==> config.mk <==
export PLATFORM = asap7
export DESIGN_NAME = ifetch_prefetch
export DESIGN_NICKNAME = d
export VERILOG_FILES = /design/src/rtl/ifetch_prefetch.sv
export SDC_FILE = /design/constraint.sdc
export NUM_CORES = 1
export LEC_CHECK = 0
export BUFFER_PORTS_ARGS = -buffer_cell BUFx2_ASAP7_75t_R
export CORE_MARGIN = 2
export CORE_UTILIZATION = 25
export CORNER = TC
export CTS_CLUSTER_DIAMETER = 25
export DETAILED_ROUTE_END_ITERATION = 12
export GPL_ROUTABILITY_DRIVEN = 1
export GPL_TIMING_DRIVEN = 0
export HOLD_SLACK_MARGIN = 2.0
export RECOVER_POWER = 100
export SETUP_SLACK_MARGIN = 40.0
export SLEW_MARGIN = 5
export SYNTH_ARGS = -nofsm -noshare
export SYNTH_HDL_FRONTEND = slang
export SYNTH_SLANG_ARGS = --single-unit
==> constraint.sdc <==
# times in ps, capacitances in fF
create_clock -name clk -period 755 [get_ports clk]
set_clock_uncertainty 10 [all_clocks]
set_input_delay 188.75 -clock clk [delete_from_list [all_inputs] [get_ports clk]]
set_output_delay 188.75 -clock clk [all_outputs]
set_load 2 [all_outputs]
==> src/rtl/ifetch_prefetch.sv <==
// Instruction fetch/prefetch stage: one outstanding memory read,
// small FIFO of {pc, instr}, redirect flushes and restarts fetch.
module ifetch_prefetch #(
  parameter int unsigned DEPTH    = 4,
  parameter logic [15:0] RESET_PC = 16'h0000
) (
  input  logic                         clk,
  input  logic                         reset,
  output logic                         mem_req_o,
  output logic [15:0]                  mem_addr_o,
  input  logic                         mem_ack_i,
  input  logic [15:0]                  mem_rdata_i,
  output logic                         instr_valid_o,
  output logic [15:0]                  instr_o,
  output logic [15:0]                  instr_pc_o,
  input  logic                         instr_ready_i,
  input  logic                         redirect_i,
  input  logic [15:0]                  redirect_pc_i,
  output logic [$clog2(DEPTH+1)-1:0]   fifo_count_o
);

  localparam int PW = $clog2(DEPTH);
  localparam int CW = $clog2(DEPTH+1);
  localparam logic [CW-1:0] FULL = CW'(DEPTH);

  typedef enum logic [1:0] {
    IDLE,
    REQ,
    DROP
  } state_e;

  state_e          state_q;
  logic [15:0]     fetch_pc_q;
  logic [15:0]     drop_addr_q;
  logic [PW-1:0]   rd_ptr_q;
  logic [PW-1:0]   wr_ptr_q;
  logic [CW-1:0]   count_q;
  logic [15:0]     pc_mem_q  [DEPTH];
  logic [15:0]     ins_mem_q [DEPTH];

  logic            push;
  logic            pop;
  logic [CW-1:0]   cnt_pop;
  logic [CW-1:0]   count_d;
  logic            space;
  logic            room;

  assign instr_valid_o = (count_q != '0);
  assign instr_o       = ins_mem_q[rd_ptr_q];
  assign instr_pc_o    = pc_mem_q[rd_ptr_q];
  assign fifo_count_o  = count_q;

  assign mem_req_o  = (state_q == REQ) || (state_q == DROP);
  assign mem_addr_o = (state_q == DROP) ? drop_addr_q : fetch_pc_q;

  assign pop     = instr_valid_o && instr_ready_i && !redirect_i;
  assign push    = (state_q == REQ) && mem_ack_i && !redirect_i;
  assign cnt_pop = count_q - CW'(pop);
  assign count_d = cnt_pop + CW'(push);
  // Reserving a slot before issuing keeps an acked word from overflowing
  assign space   = (cnt_pop < FULL);
  assign room    = (count_d < FULL);

  always_ff @(posedge clk or posedge reset) begin
    if (reset) begin
      state_q     <= IDLE;
      fetch_pc_q  <= RESET_PC;
      drop_addr_q <= RESET_PC;
      rd_ptr_q    <= '0;
      wr_ptr_q    <= '0;
      count_q     <= '0;
      for (int i = 0; i < int'(DEPTH); i++) begin
        pc_mem_q[i]  <= '0;
        ins_mem_q[i] <= '0;
      end
    end else begin
      if (redirect_i) begin
        rd_ptr_q <= '0;
        wr_ptr_q <= '0;
        count_q  <= '0;
      end else begin
        if (push) begin
          pc_mem_q[wr_ptr_q]  <= fetch_pc_q;
          ins_mem_q[wr_ptr_q] <= mem_rdata_i;
          wr_ptr_q            <= wr_ptr_q + PW'(1);
        end
        if (pop) rd_ptr_q <= rd_ptr_q + PW'(1);
        count_q <= count_d;
      end

      unique case (state_q)
        IDLE: begin
          if (redirect_i) fetch_pc_q <= redirect_pc_i;
          else if (space) state_q <= REQ;
        end
        REQ: begin
          if (redirect_i) begin
            fetch_pc_q <= redirect_pc_i;
            if (mem_ack_i) begin
              state_q <= IDLE;
            end else begin
              state_q     <= DROP;
              drop_addr_q <= fetch_pc_q;
            end
          end else if (mem_ack_i) begin
            fetch_pc_q <= fetch_pc_q + 16'd1;
            state_q    <= room ? REQ : IDLE;
          end
        end
        DROP: begin
          if (redirect_i) fetch_pc_q <= redirect_pc_i;
          if (mem_ack_i) state_q <= IDLE;
        end
        default: state_q <= IDLE;
      endcase
    end
  end

endmodule

==> reports/metrics.csv, run 1 <==
metric,value,unit
cts_setup_buffers,0,
firstDrtPassIters,4,
maxSlewViolCount,40,
wire_per_inst,2.52,um
fin_crit,571,ps
ios,90,
dieArea,740,um2
yosysTopAreaCell,DFFASRHQNx1,
postCtsHoldBufs,0,
yosysWarnings,1,
num_vias,9892,
post_cts_resized,0,
fill_cells,2425,
track_usage,0.0581,
synthXorXnorAreaFrac,0.00358,
post_synth_main_area_contributors,"DFFASRHQNx1 48%, OA21x2 11%, NAND2x1 9.1%",
synth_comb_area_leader,compound AO/OA/AOI/OAI gates,
synthSimpleGateAreaFrac,0.196,
path_clk_slew,13,ps
avgSynthCellArea,0.141,um2
grt_max_degree,49,
status,finished with violations,
vdd_drop_max,1.81,mV
final_cells,1412,
netlist.area_leader.share,0.476,
start_kind,register,
seqCellArea,64.1,um2
die_h,27.2,um
row_count,85,
worst-setup-path-type,reg -> out,
syn_inst,952,
stdcell_area,160,um2
slew_headroom,-0.0801,
grt_pass1_vias,8906,
required,556,ps
fin_crit_sh,0.757,
ys.flop_type,DFFASRHQNx1,
num_antenna_cells,0,
synth_fa_ha_area_frac,0,
worstMarginPinSlew,346,ps
end_kind,output port,
max_freq,1750,MHz
pwr_density_cell,5540,mW/mm2
clock_path_buffers,2,
violations,max-slew violations,
placed_cells,1380,
yosysSeqAreaShare,0.476,
ys_ff_latch,169,
synthDistinctLibCells,35,
hold_class,reg -> reg,
fp.coreArea,530,um2
drt_iter0_drc,198,
cts_tree,built,
area_growth,18.6,%
rsz0062_at_grt,false,
drive_gt1_frac,0.354,
insertion_delay,81,ps
gp_congestion,0.557,
netlist_area,135,um2
vias_per_cell,7.01,
grt.overflow.total,0,
final_util,0.301,
leakagePower,121,nW
multi_input_area,59.4,um2
synthArstFlopShare,1.00,
fin_nets,1266,
final_antenna_net_count,0,
cap_violations,0,
io_buffers,87,
die_width,27.2,um
htreeDepth,4,
cts-root-buf,BUFx8,
setup_violations,0,
worst-path-max-fanout,10,
drc_errors,0,
dpl_cell_area,155,um2
hold_violations,0,
fin_setup_tns,0,ps
initial_core_util,0.254,
dp_hpwl,2580,um
wl,3560,um
critical_path_arrival,373,ps
grt_pass1_wl,5300,um
final_cell_mix,"169 x DFFASRHQNx1, 169 x TIEHIx1, 163 x BUFx2, 145 x OA21x2, 140 x NAND2x1",
synth_compound_area_frac,0.242,
cts_buffers,17,
cts.sinks,169,
## layer usage
metal,vias up,global-route usage,wire length [um]
M3,605,0.110,1660
M1,3528,-,-
M6,0,0,0
M7,-,0,0
M2,5710,0.140,1450
M5,0,0.0139,84
M4,49,0.0196,365
## flip-flops by register name (all words and copies together) (netlist names)
register      flops
rd_ptr_q          2
wr_ptr_q          2
drop_addr_q      16
ins_mem_q        64
fetch_pc_q       16
fifo_count_o      3
state_q           2
pc_mem_q         64
## per-stage QoR
step / hold slack (ps) / setup slack [ps] / power [mW]
2_1_floorplan: 45.6 / 95.8 / 0.530
6_report: 48.0 / 184 / 0.884
5_1_grt: 50.2 / 169 / 0.913
3_3_place_gp: 46.8 / -77.6 / 0.591
4_1_cts: 48.3 / 197 / 0.891
3_5_place_dp: 48.7 / 280 / 0.593
## report_power, final
part | leakage, nW | switching, mW | internal (mW)
Sequential | 30.3 | 0.0344 | 0.300
Clock | 10.7 | 0.112 | 0.187
Combinational | 80.3 | 0.126 | 0.124
Total | 121 | 0.273 | 0.611
## kinds of logic after synthesis
kind of cell | Yosys count
and+or+nand+nor | 296
AOI/OAI and AO/OA | 314
DFF | 169
xor gates and xnor gates | 3
other | 1
buffers and inverters | 169
## critical path, cell delays in order (launching register included)
cell and delay (ps):
DFFASRHQNx1 53, BUFx2 30, INVx1 16, BUFx2 34, NAND2x1 55, BUFx2 57, AOI21x1 15, BUFx2 26
## area by class of cell
| cell class | instances | area share |
|---|---|---|
| tap | 170 | 0.0311 |
| sequential | 169 | 0.401 |
| multi-input combinational | 613 | 0.372 |
| clock buffer | 28 | 0.0425 |
| timing repair buffer | 90 | 0.0411 |
| clock inverter | 4 | 0.00219 |
| inverter | 90 | 0.0248 |
| tie | 169 | 0.0463 |
| buffer | 79 | 0.0382 |
## final timing paths
kind                                                 start                    endpoint  slack, ps  cells after the start
worst max-delay path                state_q[1]$_DFFE_PP0P_              mem_addr_o[13]        184                      7
worst min-delay path            drop_addr_q[1]$_DFFE_PP0P_  drop_addr_q[1]$_DFFE_PP0P_         48                      1
worst max register to register      state_q[1]$_DFFE_PP0P_    pc_mem_q[21]$_DFFE_PP0P_        367                      9
worst min register to register  drop_addr_q[1]$_DFFE_PP0P_  drop_addr_q[1]$_DFFE_PP0P_         48                      1
max in group asynchronous                            reset  drop_addr_q[9]$_DFFE_PP0P_        215                      4
min in group asynchronous                            reset   ins_mem_q[51]$_DFFE_PP0P_        180                      2
## synth_stat cells (all sizes together), types with 2 or more instances
master and n:
DFFASRHQN 169, OA21 145, NAND2 140, INV 90, AO21 82, BUF 79, NOR2 41, OR2 35
OA211 32, AOI21 30, AND3 28, AND2 20, OR3 14, OR4 8, AND4 5, AO22 5
AOI22 5, OAI21 5, OAI22 5, AO32 3, NOR3 2, OR5 2, XNOR2 2
Note: power is estimated with default switching activity, not from simulation.
==> run 2: changes to the inputs <==
ABC_AREA = 1   (was default)
clock period = 470 ps   (was 755 ps; I/O delays follow)
==> run 2 against run 1 <==
Effect of this change: the run still ends with max-slew violations unresolved; synthesized area down 4.4%; synthesized cell count is 6.6% lower; critical path depth decreased by 1; count of clock-buffer cells in the layout fell by 3; die area is 3.8% lower; first-iteration DRC count grew 23%; flip-flop and latch count stayed put; combinational power rose to 3.6 times the previous value; total power increased to 2.5 times the previous value; critical endpoint is now instr_pc_o[6].
==> reports/metrics.csv, run 2 <==
metric,value,unit
rsz0062_at_grt,true,
end_kind,output port,
required,343,ps
grt_pass1_vias,8220,
worst-setup-path-type,reg -> out,
firstDrtPassIters,4,
vias_per_cell,6.89,
fill_cells,2338,
ios,90,
wl_m3,1470,um
status,finished with violations,
yosysWarnings,1,
path_clk_slew,15,ps
dp_hpwl,2300,um
syn_inst,889,
fin_setup_tns,0,ps
fin_nets,1216,
cp_common_cell,BUFx2,
slew_headroom,-0.384,
critPathTopFamily,buffers and inverters,
leakagePower,110,nW
drive_gt1_frac,0.227,
final_util,0.307,
cts.sinks,169,
maxSlewViolCount,49,
insertion_delay,81,ps
drt_iter0_drc,244,
cp_slowest_cell,DFFASRHQNx1,
cap_violations,0,
synthArstFlopShare,1.00,
netlist_area,129,um2
initial_core_util,0.254,
path_buf_inv,3,
wire_per_inst,2.39,um
yosysMostFrequentCell,AO21x1,
crit_chain,"BUFx2, BUFx2, AO21x1, AO21x1, NAND2x1, BUFx2",
vdd_drop_max,4.05,mV
avgSynthCellArea,0.145,um2
grt_max_degree,64,
yosysTopAreaCell,DFFASRHQNx1,
fin_crit,439,ps
final_common_cell,AO21x1,
start_kind,register,
pwr_density_cell,14300,mW/mm2
die_h,26.7,um
wl,3240,um
yosysSeqAreaShare,0.498,
cts-root-buf,BUFx8,
htreeDepth,4,
hold_class,in -> reg,
grt_pass1_wl,4850,um
cts_buffers,17,
slowest_delay,67,ps
num_vias,9356,
postCtsHoldBufs,0,
multi_input_area,57.4,um2
post_synth_main_area_contributors,"DFFASRHQNx1 50%, AO21x1 17%, NOR2x1 12%",
synthDistinctLibCells,28,
clock_path_buffers,2,
placed_cells,1313,
io_buffers,88,
final_cells,1358,
dieArea,712,um2
fin_crit_sh,0.934,
cts_tree,built,
track_usage,0.0550,
hold_slack,47.8,ps
row_count,83,
hold_violations,0,
final_antenna_net_count,0,
area_growth,21.2,%
critical_path_arrival,312,ps
max_freq,2280,MHz
setup_violations,0,
gp_congestion,0.546,
die_width,26.7,um
seqCellArea,64.1,um2
worst-path-max-fanout,10,
netlist.area_leader.share,0.498,
final_cell_mix,"255 x AO21x1, 184 x NOR2x1, 169 x DFFASRHQNx1, 169 x TIEHIx1, 130 x BUFx2",
fp.coreArea,507,um2
m2_length,1350,um
drc_errors,0,
ys_ff_latch,169,
worstMarginPinSlew,443,ps
grt.overflow.total,0,
violations,max-slew violations,
num_antenna_cells,0,
wl_m4,328,um
ys.flop_type,DFFASRHQNx1,
synth_common_cells,"255 x AO21x1, 182 x NOR2x1, 169 x DFFASRHQNx1, 60 x NAND2x1, 48 x AO21x2",
reg.largest.list,"ins_mem_q: 64 flops, pc_mem_q: 64 flops",
run 2: layout make-up:
cell class / instances / share of cell area
plain buffers: 60 / 0.0352
clock buffers: 25 / 0.0429
clock inverters: 7 / 0.00412
inverters: 35 / 0.0101
multi-input cells: 624 / 0.369
flip-flops and latches: 169 / 0.411
well taps: 166 / 0.0311
tie cells: 169 / 0.0474
repair buffers: 103 / 0.0493
run 2: path summary, 6_finish.rpt:
path	from	to	slack, ps	depth (start not counted)
setup / recovery	rd_ptr_q[1]$_DFFE_PP0P_	instr_pc_o[6]	31	6
setup reg to reg	state_q[1]$_DFFE_PP0P_	pc_mem_q[3]$_DFFE_PP0P_	44	10
hold / removal	redirect_i	fifo_count_o[2]$_DFF_PP0_	48	2
max in group asynchronous	reset	state_q[0]$_DFFE_PP0P_	42	3
min in group asynchronous	reset	ins_mem_q[50]$_DFFE_PP0P_	134	2
hold reg to reg	fetch_pc_q[4]$_DFFE_PP0P_	fetch_pc_q[4]$_DFFE_PP0P_	53	1
run 2: worst reg2reg max path, stage delays in order, from the launching register on:
cell,delay (ps)
DFFASRHQNx1,70
BUFx2,30
INVx1,13
NOR2x1,21
NAND2x1,44
NOR2x1,49
NAND2x1,44
NOR2x2,39
BUFx3,47
NOR2x1,18
AO21x2,19
run 2: cells by family after synthesis:
group | share of synthesized area
XOR/XNOR | 0.00249
buffers and inverters | 0.0529
flip-flops | 0.498
AO/OA/AOI/OAI | 0.251
other | 0.000340
AND/OR/NAND/NOR | 0.195
run 2: per-stage QoR:
stage	worst slack [ps]	power (mW)	area [um2]
floorplan	104	1.54	136
global placement	11.8	1.74	147
detailed placement	61.7	1.74	148
CTS	40.6	2.24	157
global route	17.0	2.31	156
finish	30.8	2.22	156
run 2: layer usage:
| layer | up-vias | part of all wire | global-route usage |
|---|---|---|---|
| M1 | 3365 | - | - |
| M2 | 5366 | 0.42 | 0.138 |
| M3 | 565 | 0.45 | 0.100 |
| M4 | 60 | 0.10 | 0.0182 |
| M5 | 0 | 0.028 | 0.0141 |
| M6 | 0 | 0 | 0 |
| M7 | - | 0 | 0 |
run 2: report_power, final:
part           switching, mW  total, mW  internal, mW  leakage [nW]
sequential             0.140      0.836         0.696          31.3
clock                  0.185      0.489         0.304          11.1
combinational          0.450      0.897         0.447          68.0
total                  0.775       2.22          1.45           110
run 2: what timing repair did:
item	in CTS	in global routing
gates resized for setup	29	26
endpoints found under the hold margin	0	0
endpoints found under the setup margin	47	45
setup buffers	9	3
gates cloned	0	1
pin swaps	0	3
==> run 3: changes to the inputs <==
HOLD_SLACK_MARGIN = 12.0   (was 2.0)
clock period = 450 ps   (was 470 ps; I/O delays follow)
==> run 3 against run 2 <==
Effect of this change: first-iteration DRC count decreased by 13%; largest power group unchanged; wire length grew 0.34%; final cell count about the same; non-clock buffer count is 1 higher; the flow still finishes with violations (max-slew violations); combinational power increased by 5.9%; via count decreased by 0.14%; highest routed layer unchanged; register-to-register slack got worse by 14 ps; cell area up 0.86%; die area unchanged; global-route usage is essentially flat.
==> reports/metrics.csv, run 3 (same netlist as run 2, synthesis figures left out) <==
metric,value,unit
die_h,26.7,um
drive_gt1_frac,0.237,
dp_hpwl,2300,um
insertion_delay,81,ps
slew_headroom,-0.395,
cts_tree,built,
fill_cells,2331,
worst-path-max-fanout,10,
cts-root-buf,BUFx8,
row_count,83,
initial_core_util,0.254,
vias_per_cell,6.87,
gp_congestion,0.546,
grt_pass1_vias,8245,
setup_violations,0,
grt_pass1_wl,4880,um
cap_violations,0,
num_antenna_cells,0,
pwr_density_cell,14900,mW/mm2
final_util,0.310,
fin_crit_sh,0.955,
final_cell_mix,"255 x AO21x1, 175 x NOR2x1, 169 x DFFASRHQNx1, 169 x TIEHIx1, 119 x BUFx2",
htreeDepth,4,
hold_class,in -> reg,
p_total,2.34,mW
hold_slack,43.8,ps
fp.coreArea,507,um2
wire_per_inst,2.39,um
wl,3250,um
final_common_cell,AO21x1,
rsz0062_at_grt,true,
area_growth,22.2,%
track_usage,0.0552,
start_kind,register,
drc_errors,0,
worstMarginPinSlew,446,ps
worst-setup-path-type,reg -> out,
io_buffers,88,
path_clk_slew,15,ps
final_antenna_net_count,0,
maxSlewViolCount,49,
violations,max-slew violations,
seqCellArea,64.1,um2
cts.sinks,169,
grt.overflow.total,0,
reg.largest.list,"ins_mem_q: 64 flops, pc_mem_q: 64 flops",
required,328,ps
fin_setup_tns,0,ps
critical_path_arrival,307,ps
drt_iter0_drc,213,
hold_violations,0,
leakagePower,113,nW
num_vias,9343,
die_width,26.7,um
dieArea,712,um2
clock_path_buffers,2,
end_kind,output port,
grt_max_degree,64,
fin_nets,1217,
fin_crit,430,ps
firstDrtPassIters,4,
status,finished with violations,
vdd_drop_max,4.23,mV
cts_buffers,17,
multi_input_area,58.0,um2
ios,90,
max_freq,2330,MHz
run 3: changes by cell type in the layout (fill, tap and decap cells not counted):
cell     change
BUFx3        +6
NOR2x1       -9
NOR2x2       +9
BUFx2       -11
INVx1        -1
BUFx12f      +1
NAND2x1      -1
INVx4        +1
NAND2x2      +1
BUFx6f       +5
run 3: final cells by class:
cell class	instances	area share
sequential	169	0.408
multi-input combinational	624	0.369
timing repair buffer	104	0.0509
tie	169	0.0470
clock buffer	25	0.0426
buffer	60	0.0374
tap	166	0.0308
inverter	35	0.0103
clock inverter	7	0.00408
run 3: routing by layer:
layer / track usage / routed length [um] / share of wire
M2: 0.138 / 1360 / 0.42
M3: 0.101 / 1480 / 0.45
M4: 0.0186 / 328 / 0.10
M5: 0.0141 / 89 / 0.027
M6: 0 / 0 / 0
M7: 0 / 0 / 0
run 3: report_power, final:
| part | switching, mW | total (mW) | internal [mW] |
|---|---|---|---|
| clock network | 0.193 | 0.510 | 0.318 |
| logic | 0.476 | 0.950 | 0.474 |
| registers | 0.151 | 0.877 | 0.727 |
| total | 0.819 | 2.34 | 1.52 |
run 3: path summary, 6_finish.rpt:
| kind | from | to | slack, ps | cells after the start |
|---|---|---|---|---|
| max | rd_ptr_q[1]$_DFFE_PP0P_ | instr_o[1] | 20 | 6 |
| min | redirect_i | fifo_count_o[2]$_DFF_PP0_ | 44 | 2 |
| max reg2reg | state_q[1]$_DFFE_PP0P_ | pc_mem_q[3]$_DFFE_PP0P_ | 30 | 10 |
| min reg2reg | fetch_pc_q[4]$_DFFE_PP0P_ | fetch_pc_q[4]$_DFFE_PP0P_ | 53 | 1 |
| max in group asynchronous | reset | state_q[0]$_DFFE_PP0P_ | 67 | 3 |
| min in group asynchronous | reset | ins_mem_q[50]$_DFFE_PP0P_ | 129 | 2 |
run 3: per-stage QoR:
| step | area [um2] | setup slack (ps) | cells |
|---|---|---|---|
| after floorplan | 136 | 89.0 | 1057 |
| after global placement | 147 | -3.24 | 1311 |
| after detailed placement | 148 | 46.7 | 1313 |
| after CTS | 158 | 27.9 | 1359 |
| after global routing | 157 | 9.46 | 1359 |
| final | 157 | 20.2 | 1359 |
run 3: timing repair:
| item | 4_1_cts | 5_1_grt |
|---|---|---|
| cloned | 3 | 0 |
| hold buffers | 0 | 0 |
| setup endpoints to repair | 49 | 48 |
| pin swaps | 1 | 4 |
| gates resized for setup | 64 | 36 |
| setup buffers | 11 | 0 |
run 3: worst max-delay path: stages (launching register included):
cell and delay (ps):
DFFASRHQNx1 67, BUFx2 35, BUFx2 36, AO21x1 27
AO21x1 24, NAND2x1 13, BUFx2 23
